===== config.mk =====
export PLATFORM = asap7
export DESIGN_NAME = pwm_duty_ramp
export DESIGN_NICKNAME = d
export VERILOG_FILES = /design/src/rtl/pwm_duty_ramp.sv
export SDC_FILE = /design/constraint.sdc
export NUM_CORES = 1
export LEC_CHECK = 0
export BUFFER_PORTS_ARGS = -buffer_cell BUFx3_ASAP7_75t_R
export CORE_UTILIZATION = 60
export CORNER = BC
export DETAILED_ROUTE_END_ITERATION = 10
export PLACE_DENSITY = 0.93
export SYNTH_ARGS = -nofsm -noshare
export SYNTH_HDL_FRONTEND = slang
export SYNTH_SLANG_ARGS = --single-unit

===== constraint.sdc =====
# times in ps, capacitances in fF
create_clock -name clk -period 450 [get_ports clk]
set_clock_uncertainty 10 [all_clocks]
set_input_delay 22.5 -clock clk [delete_from_list [all_inputs] [get_ports clk]]
set_output_delay 22.5 -clock clk [all_outputs]
set_load 5 [all_outputs]

===== src/rtl/pwm_duty_ramp.sv =====
// Duty-cycle slew limiter for the PWM generator: latches a target duty and
// steps dc_out toward it by step_sz once every rate+1 enabled clocks.
module pwm_duty_ramp #(
   parameter int DC_MAX = 100,
   parameter int RATE_W = 8
) (
   input  logic              clk,
   input  logic              reset,
   input  logic              en,
   input  logic [6:0]        target_in,
   input  logic              target_load,
   input  logic [RATE_W-1:0] rate,
   input  logic [3:0]        step_sz,
   output logic [6:0]        dc_out,
   output logic              busy,
   output logic              done,
   output logic              clamp_err
);

   // UP and DOWN share bit 1 so busy is a single flop output, glitch-free.
   typedef enum logic [1:0] {
      IDLE = 2'b00,
      UP   = 2'b10,
      DOWN = 2'b11
   } state_t;

   localparam logic [6:0] DC_MAX_V = 7'(DC_MAX);

   state_t            state, state_nx;
   logic [6:0]        tgt_reg;
   logic [RATE_W-1:0] pcnt;
   logic              state_chg;
   logic              run;
   logic              tick;
   logic [3:0]        step_eff;
   logic [7:0]        up_sum;
   logic [7:0]        dn_diff;
   logic [6:0]        up_val;
   logic [6:0]        dn_val;
   logic              over_max;

   // NOTE: every always_comb output gets a default first so no path can leave it unassigned (no latch).
   always_comb begin
      state_nx = state;
      if (tgt_reg > dc_out)
         state_nx = UP;
      else if (tgt_reg < dc_out)
         state_nx = DOWN;
      else
         state_nx = IDLE;
   end

   assign state_chg = (state_nx != state);
   // A tick is suppressed on a direction change so a stale min/max can't jump dc_out.
   assign run       = en && (state != IDLE) && !state_chg;
   assign tick      = run && (pcnt == rate);
   assign step_eff  = (step_sz == 4'd0) ? 4'd1 : step_sz;
   assign up_sum    = {1'b0, dc_out} + {4'b0000, step_eff};
   assign dn_diff   = {1'b0, dc_out} - {4'b0000, step_eff};
   assign up_val    = (up_sum > {1'b0, tgt_reg}) ? tgt_reg : up_sum[6:0];
   assign dn_val    = (dn_diff[7] || (dn_diff < {1'b0, tgt_reg})) ? tgt_reg : dn_diff[6:0];
   assign over_max  = (target_in > DC_MAX_V);
   assign busy      = state[1];

   // NOTE: sequential state uses non-blocking assignments so all flops sample pre-edge values.
   always_ff @(posedge clk or posedge reset) begin
      if (reset) begin
         state     <= IDLE;
         tgt_reg   <= '0;
         dc_out    <= '0;
         pcnt      <= '0;
         done      <= 1'b0;
         clamp_err <= 1'b0;
      end else begin
         state     <= state_nx;
         done      <= (state != IDLE) && (state_nx == IDLE);
         clamp_err <= target_load && over_max;

         if (target_load)
            tgt_reg <= over_max ? DC_MAX_V : target_in;

         if (state_chg)
            pcnt <= '0;
         else if (run)
            pcnt <= tick ? '0 : pcnt + 1'b1;

         if (tick)
            dc_out <= (state == UP) ? up_val : dn_val;
      end
   end

endmodule


===== asap7_excerpts/config.mk =====
# Excerpt of asap7/config.mk
# A value set with ?= is a default, which the design's own settings replace.
export DONT_USE_CELLS          = *x1p*_ASAP7* *xp*_ASAP7*
export DONT_USE_CELLS          += SDF* ICG*
export MIN_ROUTING_LAYER       ?= M2
export MIN_CLK_ROUTING_LAYER   ?= M4
export MAX_ROUTING_LAYER       ?= M7

===== asap7_excerpts/tech.lef =====
# Excerpt of asap7/lef/asap7_tech_1x_201209.lef
LAYER M2
  TYPE ROUTING ;
  DIRECTION HORIZONTAL ;
  WIDTH 0.018 ;
  PITCH 0.045 0.036 ;
END M2
LAYER M3
  TYPE ROUTING ;
  DIRECTION VERTICAL ;
  PITCH 0.036 ;
  WIDTH 0.018 ;
END M3
LAYER M4
  TYPE ROUTING ;
  DIRECTION HORIZONTAL ;
  PITCH 0.048 ;
  WIDTH 0.024 ;
END M4
LAYER M5
  TYPE ROUTING ;
  DIRECTION VERTICAL ;
  PITCH 0.048 ;
  WIDTH 0.024 ;
END M5
LAYER M6
  TYPE ROUTING ;
  DIRECTION HORIZONTAL ;
  PITCH 0.064 ;
  WIDTH 0.032 ;
END M6
LAYER M7
  TYPE ROUTING ;
  DIRECTION VERTICAL ;
  PITCH 0.064 ;
  WIDTH 0.032 ;
  TYPE ROUTING ;
  DIRECTION VERTICAL ;
END M7
# Excerpt of asap7/lef/asap7sc7p5t_28_R_1x_220121a.lef
SITE asap7sc7p5t
  CLASS CORE ;
  SIZE 0.054 BY 0.270 ;
END asap7sc7p5t

===== asap7_excerpts/setRC.tcl =====
# Excerpt of asap7/setRC.tcl
# kohm/um and fF/um, for estimates until the routed wires are extracted.
set_layer_rc -layer M2 -resistance 4.62311E-02 -capacitance 1.84542E-01
set_layer_rc -layer M3 -resistance 3.63251E-02 -capacitance 1.53955E-01
set_layer_rc -layer M4 -resistance 2.03083E-02 -capacitance 1.89434E-01
set_layer_rc -layer M5 -resistance 1.93005E-02 -capacitance 1.71593E-01
set_layer_rc -layer M6 -resistance 1.18619E-02 -capacitance 1.76146E-01
set_layer_rc -layer M7 -resistance 1.25311E-02 -capacitance 1.47030E-01
set_wire_rc -signal -resistance 3.23151E-02 -capacitance 1.73323E-01
set_wire_rc -clock -resistance 5.13971E-02 -capacitance 1.44549E-01

===== asap7_excerpts/cells.lib =====
/* An excerpt, not the whole library; the values are those that the flow read. It holds, for a
   selection of cell families, the type with the most instances after synthesis. Some cells of the
   worst setup path after layout are included. Some of that path's arcs have their delay table, in
   full. Of an arc's conditions, only those that set its delay on the path are kept. Units and
   nominal conditions, the same in each file, are given once. Other cells, attributes and tables are
   omitted. */
/* asap7/lib/NLDM/asap7sc7p5t_AO_RVT_FF_nldm_211120.lib.gz */
library (asap7sc7p5t_AO_RVT_FF_nldm_211120) {
  delay_model : table_lookup;
  capacitive_load_unit (1,ff);
  leakage_power_unit : "1pW";
  time_unit : "1ps";
  voltage_unit : "1V";
  nom_temperature : 0;
  nom_voltage : 0.77;
  operating_conditions (PVT_0P77V_0C) {
    process : 1;
    temperature : 0;
    voltage : 0.77;
  }
  lu_table_template (delay_template_7x7_x1) {
    variable_1 : input_net_transition;
    variable_2 : total_output_net_capacitance;
  }
  cell (AO21x1_ASAP7_75t_R) {
    area : 0.08748;
    leakage_power () {
      value : 82.0151;
    }
    pin (Y) {
      direction : output;
      function : "(A1 * A2) + (B)";
      timing () {
        related_pin : "A2";
        timing_sense : positive_unate;
        timing_type : combinational;
        cell_rise (delay_template_7x7_x1) {
          index_1 ("5, 10, 20, 40, 80, 160, 320");
          index_2 ("0.72, 1.44, 2.88, 5.76, 11.52, 23.04, 46.08");
          values ( \
            "12.3905, 14.6609, 18.7278, 26.4243, 41.5564, 71.7318, 132", \
            "13.773, 16.0403, 20.1113, 27.8128, 42.9539, 73.1253, 133.401", \
            "15.9433, 18.2661, 22.3658, 30.0145, 45.1426, 75.31, 135.583", \
            "18.6427, 20.9522, 25.113, 32.9493, 48.1292, 78.3025, 138.572", \
            "22.2918, 24.644, 28.7704, 36.5386, 51.8416, 82.3442, 142.557", \
            "26.7957, 29.3292, 33.5759, 41.3537, 56.4963, 86.8103, 147.537", \
            "31.6977, 34.6586, 39.2014, 47.1008, 62.3716, 92.7601, 153.257" \
          );
        }
      }
    }
    pin (A1) {
      direction : input;
      capacitance : 0.620008;
      rise_capacitance : 0.620008;
      fall_capacitance : 0.611597;
    }
    pin (A2) {
      direction : input;
      capacitance : 0.634173;
      rise_capacitance : 0.634173;
      fall_capacitance : 0.634001;
    }
    pin (B) {
      direction : input;
      capacitance : 0.634463;
      rise_capacitance : 0.626818;
      fall_capacitance : 0.634463;
    }
  }
}
/* asap7/lib/NLDM/asap7sc7p5t_INVBUF_RVT_FF_nldm_220122.lib.gz */
library (asap7sc7p5t_INVBUF_RVT_FF_nldm_211120) {
  cell (INVx1_ASAP7_75t_R) {
    area : 0.04374;
    leakage_power () {
      value : 32.6162;
    }
    pin (Y) {
      direction : output;
      function : "!A";
    }
    pin (A) {
      direction : input;
      capacitance : 0.683716;
      rise_capacitance : 0.683678;
      fall_capacitance : 0.683716;
    }
  }
}
/* asap7/lib/NLDM/asap7sc7p5t_OA_RVT_FF_nldm_211120.lib.gz */
library (asap7sc7p5t_OA_RVT_FF_nldm_211120) {
  lu_table_template (delay_template_7x7_x1) {
    variable_1 : input_net_transition;
    variable_2 : total_output_net_capacitance;
  }
  cell (OA21x2_ASAP7_75t_R) {
    area : 0.10206;
    leakage_power () {
      value : 118.393;
    }
    pin (Y) {
      direction : output;
      function : "(A1 * B) + (A2 * B)";
      timing () {
        related_pin : "B";
        timing_sense : positive_unate;
        timing_type : combinational;
        when : "(A1 * !A2)";
        cell_rise (delay_template_7x7_x1) {
          index_1 ("5, 10, 20, 40, 80, 160, 320");
          index_2 ("1.44, 2.88, 5.76, 11.52, 23.04, 46.08, 92.16");
          values ( \
            "16.2206, 18.7715, 23.1502, 31.1067, 46.4611, 76.8978, 137.659", \
            "17.1387, 19.688, 24.067, 32.0298, 47.3849, 77.8255, 138.587", \
            "18.9316, 21.4773, 25.8598, 33.8223, 49.1643, 79.6105, 140.368", \
            "21.713, 24.3251, 28.7729, 36.8195, 52.1936, 82.6403, 143.418", \
            "25.7161, 28.3808, 32.8934, 40.9589, 56.4464, 86.9932, 147.727", \
            "31.0501, 33.8855, 38.5195, 46.6284, 62.1785, 92.6434, 153.608", \
            "37.5161, 40.666, 45.6937, 54.1401, 69.7116, 100.244, 161.192" \
          );
        }
      }
    }
    pin (A1) {
      direction : input;
      capacitance : 0.618357;
      rise_capacitance : 0.61012;
      fall_capacitance : 0.618357;
    }
    pin (A2) {
      direction : input;
      capacitance : 0.64849;
      rise_capacitance : 0.64849;
      fall_capacitance : 0.648421;
    }
    pin (B) {
      direction : input;
      capacitance : 0.636321;
      rise_capacitance : 0.636321;
      fall_capacitance : 0.629252;
    }
  }
}
/* asap7/lib/NLDM/asap7sc7p5t_SIMPLE_RVT_FF_nldm_211120.lib.gz */
library (asap7sc7p5t_SIMPLE_RVT_FF_nldm_250407) {
  lu_table_template (delay_template_7x7) {
    variable_1 : input_net_transition;
    variable_2 : total_output_net_capacitance;
  }
  cell (NAND2x1_ASAP7_75t_R) {
    area : 0.08748;
    cell_leakage_power : 73.0228;
    leakage_power () {
      value : 73.0228;
    }
    pin (Y) {
      direction : output;
      function : "(!A) + (!B)";
    }
    pin (A) {
      direction : input;
      capacitance : 1.07898;
      rise_capacitance : 1.07898;
      fall_capacitance : 1.04531;
    }
    pin (B) {
      direction : input;
      capacitance : 1.08055;
      rise_capacitance : 1.07894;
      fall_capacitance : 1.08055;
    }
  }
  cell (OR3x1_ASAP7_75t_R) {
    area : 0.08748;
    pin (Y) {
      direction : output;
      function : "(A) + (B) + (C)";
      timing () {
        related_pin : "C";
        timing_sense : positive_unate;
        timing_type : combinational;
        cell_fall (delay_template_7x7) {
          index_1 ("5, 10, 20, 40, 80, 160, 320");
          index_2 ("0.72, 1.44, 2.88, 5.76, 11.52, 23.04, 46.08");
          values ( \
            "19.7481, 22.3152, 26.5745, 33.9556, 47.627, 74.3527, 127.546", \
            "20.6325, 23.1986, 27.4568, 34.8433, 48.5186, 75.2448, 128.466", \
            "22.3352, 24.8895, 29.1497, 36.5426, 50.231, 76.9363, 130.167", \
            "24.8863, 27.5249, 31.9081, 39.4055, 53.1461, 79.8719, 133.097", \
            "28.8688, 31.6153, 36.1276, 43.787, 57.6517, 84.5071, 137.781", \
            "35.5537, 38.5003, 43.2339, 51.0964, 65.1403, 92.0723, 145.468", \
            "46.9844, 50.262, 55.4162, 63.687, 78.1133, 105.19, 158.615" \
          );
        }
      }
    }
    pin (A) {
      direction : input;
      capacitance : 0.653695;
      rise_capacitance : 0.653695;
      fall_capacitance : 0.652467;
    }
    pin (B) {
      direction : input;
      capacitance : 0.613187;
      rise_capacitance : 0.60146;
      fall_capacitance : 0.613187;
    }
    pin (C) {
      direction : input;
      capacitance : 0.646268;
      rise_capacitance : 0.633163;
      fall_capacitance : 0.646268;
    }
  }
}
/* asap7/lib/NLDM/asap7sc7p5t_SEQ_RVT_FF_nldm_220123.lib */
library (asap7sc7p5t_SEQ_RVT_FF_nldm_220123) {
  cell (DFFASRHQNx1_ASAP7_75t_R) {
    area : 0.37908;
    leakage_power () {
      value : 190.671;
    }
    pin (QN) {
      direction : output;
      function : "IQN";
    }
    pin (CLK) {
      direction : input;
      capacitance : 0.503152;
      rise_capacitance : 0.503152;
      fall_capacitance : 0.502958;
    }
    pin (D) {
      direction : input;
      capacitance : 0.623429;
      rise_capacitance : 0.623429;
      fall_capacitance : 0.620511;
    }
    pin (RESETN) {
      direction : input;
      capacitance : 0.802909;
      rise_capacitance : 0.802909;
      fall_capacitance : 0.800303;
    }
    pin (SETN) {
      direction : input;
      capacitance : 1.16446;
      rise_capacitance : 1.16211;
      fall_capacitance : 1.16446;
    }
    ff (IQN,IQNN) {
      clear : "!SETN";
      clocked_on : "CLK";
      next_state : "!D";
      preset : "!RESETN";
    }
  }
}

* Word-level counts from Yosys, hierarchy flattened
Cells that the tools add are included.
** Word-level totals
- Flip-flop bits (word level) :: 26
- Bits in latches :: 0
- RAM bits :: 0
- ROM bits :: 0
- Input port bits :: 23
- Output and inout port bits :: 10
- Logic and storage cells :: 38
- Memories :: 0
** Operators by class
- Add/subtract/negate cells :: 3
- Multiply operators :: 0
- Div/mod/pow operators :: 0
- Order comparisons :: 5
- Eq/ne operators :: 3
- Shift operators :: 0
- Mux-type cells :: 10
- Bitwise logic cells :: 0
- Reduce and logical (&&, ||, !) cells :: 11
** Operators with widths (number)
- 7-bit 2-to-1 mux :: 4
- 8-bit 2-to-1 mux :: 3
- 7-bit by 4-bit adder with 8-bit output :: 1
- 8-bit by 1-bit adder with 8-bit output, second input constant :: 1
- 8-bit equality test :: 1
- 8-bit by 7-bit > comparator with 1-bit output :: 1
- 8-bit by 7-bit < comparator with 1-bit output :: 1
- 7-bit by 4-bit subtractor with 8-bit output :: 1
- 7-bit > comparator :: 1
- 7-bit > comparator, second input constant :: 1
- 7-bit < comparator :: 1
- 1-bit logical AND :: 5
- 4-bit logical NOT :: 1
- 2-bit 2-to-1 mux :: 2
- 4-bit 2-to-1 mux :: 1
- 2-bit nonzero test :: 2
- 2-bit equality test, second input constant :: 1
- 2-bit logical NOT :: 1
- 2-bit != test :: 1
- 1-bit logical NOT :: 1
- 1-bit logical OR :: 1

* Longest topological paths before layout
- Depth after elaboration :: 10
- Depth in mapped cells :: 16
- Depth with buffers taken out :: 13

* Worst setup path after synthesis
No wires, ideal clock.
- Path kind :: register to register
- Start point :: register dc_out[1]
- End point :: register dc_out[2]
- Setup time :: 5.9 ps
- Arrival :: 379.4 ps
- Data required time :: 434.1 ps
- Setup slack :: 54.6 ps
- Stages on the path, launching flop included :: 14
- Path buffers :: 1
- Period minus slack after synthesis :: 395.4 ps
- Cells stage by stage :: DFFASRHQNx1 INVx1 FAx1 INVx1 AO21x1 OR3x1 AO22x1 OA211x2 MAJx2 AOI21x1 BUFx6f NOR2x2 OR4x1 OA211x2
** On the way
- Word-level cells in the longest chain between the ends :: 7
- Elaborated cells between the ends (all ways) :: 16
- Classes of those cells :: add/sub (2); order compare (4); eq/ne (1); mux (5); reduce/logical (4)
** Ends and longest elaborated chain
- start, declared :: RTL line 14 : output logic [6:0] dc_out,
- start signal, assigned :: RTL line 88 : dc_out <= (state == UP) ? up_val : dn_val;
- parallel branches: the longest is 7 deep, another holds 7-bit by 4-bit subtractor with 8-bit output
Parallel ways; which one is timed is not known.
A chain may end at the register's enable or synchronous reset.

* Worst setup path in the final report
- Start point :: register dc_out[0]
- End point :: register dc_out[1]
Same word-level chain as after synthesis.

* The excerpt's cells in the synthesized netlist
** Cells by type
- NAND2x1 :: number 30, area of all instances 2.624 µm²
- INVx1 :: number 28, area of all instances 1.225 µm²
- AO21x1 :: number 27, area of all instances 2.362 µm²
- DFFASRHQNx1 :: number 26, area of all instances 9.856 µm²
- OA21x2 :: number 19, area of all instances 1.939 µm²
- OR3x1 :: number 10, area of all instances 0.875 µm²
- types not in the excerpt (40) :: number 193, area of all instances 23.313 µm²
- total :: number 333, area of all instances 42.195 µm²

* Cell delays on the worst setup path of the routed design
Extracted parasitics: loads include the wires, and delays are computed at the effective capacitance, not at the whole load.
** Launch
- Path kind :: register to register
- Clock arrival at the launching flip-flop :: 37.5 ps
** Arcs
- DFFASRHQNx1 :: timing arc CLK to QN, edges rise to fall, wire delay to the input 0.0 ps, input transition 31.9 ps, load 7.49 fF, cell delay 67.5 ps, arrival at the output 105.0 ps
- INVx3 :: timing arc A to Y, edges fall to rise, wire delay to the input 0.6 ps, input transition 50.7 ps, load 4.09 fF, cell delay 15.8 ps, arrival at the output 121.4 ps
- OA21x2 :: timing arc B to Y, edges rise to rise, wire delay to the input 0.4 ps, input transition 20.4 ps, load 4.43 fF, cell delay 23.7 ps, arrival at the output 145.5 ps
- FAx1 :: timing arc CI to SN, edges rise to rise, wire delay to the input 0.4 ps, input transition 18.0 ps, load 4.22 fF, cell delay 71.2 ps, arrival at the output 217.0 ps
- INVx1 :: timing arc A to Y, edges rise to fall, wire delay to the input 0.3 ps, input transition 89.2 ps, load 0.77 fF, cell delay 12.2 ps, arrival at the output 229.5 ps
- AO21x1 :: timing arc A2 to Y, edges fall to fall, wire delay to the input 0.1 ps, input transition 17.9 ps, load 0.77 fF, cell delay 17.1 ps, arrival at the output 246.7 ps
- OR3x1 :: timing arc C to Y, edges fall to fall, wire delay to the input 0.1 ps, input transition 8.4 ps, load 0.59 fF, cell delay 19.9 ps, arrival at the output 266.6 ps
- AO22x1 :: timing arc A2 to Y, edges fall to fall, wire delay to the input 0.0 ps, input transition 7.9 ps, load 0.52 fF, cell delay 17.6 ps, arrival at the output 284.3 ps
- OA211x2 :: timing arc B to Y, edges fall to fall, wire delay to the input 0.0 ps, input transition 8.1 ps, load 1.16 fF, cell delay 26.0 ps, arrival at the output 310.3 ps
- MAJx2 :: timing arc C to Y, edges fall to fall, wire delay to the input 0.1 ps, input transition 10.3 ps, load 2.31 fF, cell delay 22.4 ps, arrival at the output 332.7 ps
- AOI21x1 :: timing arc A2 to Y, edges fall to rise, wire delay to the input 0.2 ps, input transition 12.1 ps, load 13.90 fF, cell delay 41.9 ps, arrival at the output 374.9 ps
- OR2x2 :: timing arc B to Y, edges rise to rise, wire delay to the input 1.7 ps, input transition 87.9 ps, load 0.76 fF, cell delay 26.2 ps, arrival at the output 402.8 ps
- AO21x1 :: timing arc A2 to Y, edges rise to rise, wire delay to the input 0.1 ps, input transition 8.3 ps, load 0.57 fF, cell delay 12.8 ps, arrival at the output 415.7 ps
- OA211x2 :: timing arc B to Y, edges rise to rise, wire delay to the input 0.0 ps, input transition 7.2 ps, load 0.73 fF, cell delay 19.0 ps, arrival at the output 434.7 ps
** At the end point
- Arrival :: 434.8 ps
- Data required time :: 465.6 ps
- Setup slack :: 30.8 ps

==> flow_summary.ini <==
[clocking]
h-tree-depth = 1
path_clk_slew_ps = 32
cts_buffers = 3
cts_root_buf = BUFx2
cts_tree = built
cts.sinks = 26
clk_path_buf_depth = 2
clk_latency_ps = 38
cts-resized-gates = 0

[timing]
finalCritPeriodShare = 0.932
rsz0062_at_grt = false
slew_violations = 0
slew_headroom = 0.470
max_freq_ghz = 2.39
fin_setup_tns_ps = 0
fin_crit_ps = 419
hold_viol = 0
tightest_slew_ps = 170
setup_viol = 0

[yosys]
synthArstFlopShare = 1.00
synth-main-ff-cell = DFFASRHQNx1
yosysWarnings = 1
netlist_top_cells_area = DFFASRHQNx1, NAND2x1, AO21x1
ys_seq_area_frac = 0.234
synth_cell_type_count = 46
yosys.area.top_type = DFFASRHQNx1
synth_top_area_share = 0.234
synth_cells = 333
synth_area_per_cell_sq_um = 0.127
syn_area_sq_um = 42.2
ys_ff_latch = 26

[status]
outcome = completed

[job]
maxCapViolCount = 0

[power]
ir_drop_mv = 2.22
p_per_area_nw_per_um2 = 9640
p_leak_nw = 27.4

[routing]
dr.pass1.iters = 4
viasPerCell = 7.43
ant_nets = 0
initialDrtViolationCount = 101
num_vias = 3305
detail_route.wl_per_cell_um = 1.90
routed_wirelength_um = 847
drc = 0

[floorplanning]
rows = 30
fp.dieArea_sq_um = 108
fp.dieW_um = 10.4
die_h_um = 10.4
core_sq_um = 67.4
start_util = 0.626
ios = 33

[worst_setup_path]
end_kind = flop
path_class = flop to flop
reg2reg_to = dc_out[1]$_DFFE_PP0P_
path_cells = INVx3 > OA21x2 > FAx1 > INVx1 > AO21x1 > OR3x1 > AO22x1 > OA211x2 > MAJx2 > AOI21x1 > OR2x2 > AO21x1 > OA211x2
cp-start-kind = flop
reg2reg_depth = 13
cpPeakStageDelay_ps = 71
crit_path_top_delay_cell = FAx1
crit_arrival_ps = 435
crit_required_ps = 466
regToRegStartpoint = dc_out[0]$_DFFE_PP0P_
r2r_slack_ps = 31
cp_max_fo = 12

[grt]
grt_pass1_vias = 3039
grt_pass1_wl_mm = 1.39
grt.total_usage = 0.0960
grt_max_degree = 27
overflow = 0

[worst_hold_path]
worstHoldStart = target_in[5]
whs_endpoint = clamp_err$_DFF_PP0_
min_path_type = input pin to flop
hold_depth = 3

[placement]
numPortBuffers = 32
place_hpwl_um = 674
dp_cells = 432
place_congestion = 0.552

[layout]
fill_cells = 352
largest_reg_flops = 8
final_common_cell = BUFx3
final_cell_mix = BUFx3, NAND2x1, INVx1, AO21x1
fin_cells = 445
diodes = 0
drive_gt1_frac = 0.374
syn2layout_area_growth_pct = 11.9
layout.nets = 411
-- worst max-delay path by stage --
stage	cells past startpoint	from	to
finish	13	dc_out[0]$_DFFE_PP0P_	dc_out[1]$_DFFE_PP0P_
global route	13	dc_out[0]$_DFFE_PP0P_	dc_out[1]$_DFFE_PP0P_
CTS	13	dc_out[0]$_DFFE_PP0P_	dc_out[1]$_DFFE_PP0P_
detailed placement	13	dc_out[0]$_DFFE_PP0P_	dc_out[1]$_DFFE_PP0P_
global placement	13	dc_out[0]$_DFFE_PP0P_	dc_out[1]$_DFFE_PP0P_
floorplan	13	dc_out[1]$_DFFE_PP0P_	dc_out[2]$_DFFE_PP0P_
-- Yosys cell counts (2+ instances only) --
cell and n:
BUFx2 10, AOI211x1 7, FAx1 2, AND4x1 3
INVx1 28, OR2x2 13, OA21x2 19, AOI21x1 11
OA211x2 12, AND2x2 12, AND5x1 2, NOR2x1 14
XOR2x2 11, AO21x1 27, INVx2 4, BUFx6f 4
OAI21x1 9, OR4x1 6, AO22x1 9, AO32x1 2
AO31x2 3, XNOR2x2 11, AOI22x1 2, MAJx2 4
AND3x1 14, BUFx3 4, OR3x1 10, AO221x1 8
NAND2x1 30, DFFASRHQNx1 26
-- layout make-up --
| cell class | instances | area (sq um) | share of cell area |
|---|---|---|---|
| tap | 60 | 1.75 | 0.0371 |
| multi-input combinational | 254 | 29.0 | 0.614 |
| clock buffer | 4 | 0.394 | 0.00834 |
| sequential | 26 | 9.86 | 0.209 |
| tie | 26 | 1.14 | 0.0241 |
| timing repair buffer | 42 | 3.54 | 0.0751 |
| inverter | 33 | 1.53 | 0.0324 |
-- metrics by stage --
stage | setup WS (ps) | power [mW] | hold slack [ps] | util | instance area, sq um
6_report | 30.8 | 0.455 | 1.21 | 0.701 | 47.2
5_1_grt | 24.4 | 0.469 | 0.477 | 0.701 | 47.2
3_5_place_dp | 40.3 | 0.406 | 30.0 | 0.685 | 46.1
4_1_cts | 34.4 | 0.452 | 0.231 | 0.700 | 47.1
3_3_place_gp | 47.9 | 0.402 | 29.9 | 0.685 | 46.1
2_1_floorplan | 54.6 | 0.378 | 16.9 | - | 43.3
-- layer usage --
layer / GRT usage / routed length [um]
M3: 0.207 / 442
M7: 0 / 0
M6: 0 / 0
M2: 0.212 / 294
M5: 0.0178 / 24
M4: 0.0249 / 86
-- power breakdown --
| part | leakage [nW] | internal, mW | switching [mW] |
|---|---|---|---|
| clock network | 0.283 | 0.0192 | 0.0266 |
| logic | 24.2 | 0.148 | 0.154 |
| registers | 2.92 | 0.0812 | 0.0267 |
-- kinds of logic after synthesis --
kind of cell,Yosys count,synth area share
buffers and inverters,52,0.0784
xor gates and xnor gates,23,0.0878
adders and majority gates,6,0.0221
AOI/OAI and AO/OA,114,0.326
and+or+nand+nor,111,0.251
DFF,26,0.234
other,1,0.00104
-- critical path, delay by kind of cell, from the launching register on --
family / cells / cell delay (ps)
flip-flops: 1 / 68
buffers and inverters: 2 / 28
adder cells (fa/ha/maj): 2 / 94
AO/OA/AOI/OAI: 7 / 158
AND/OR/NAND/NOR: 2 / 46
-- timing repair --
action	in CTS	in global routing
setup buffers	0	0
hold buffers	8	1
endpoints found under the hold margin	7	2
setup endpoints to repair	0	0
No activity file was read; power rests on OpenSTA's default activity.
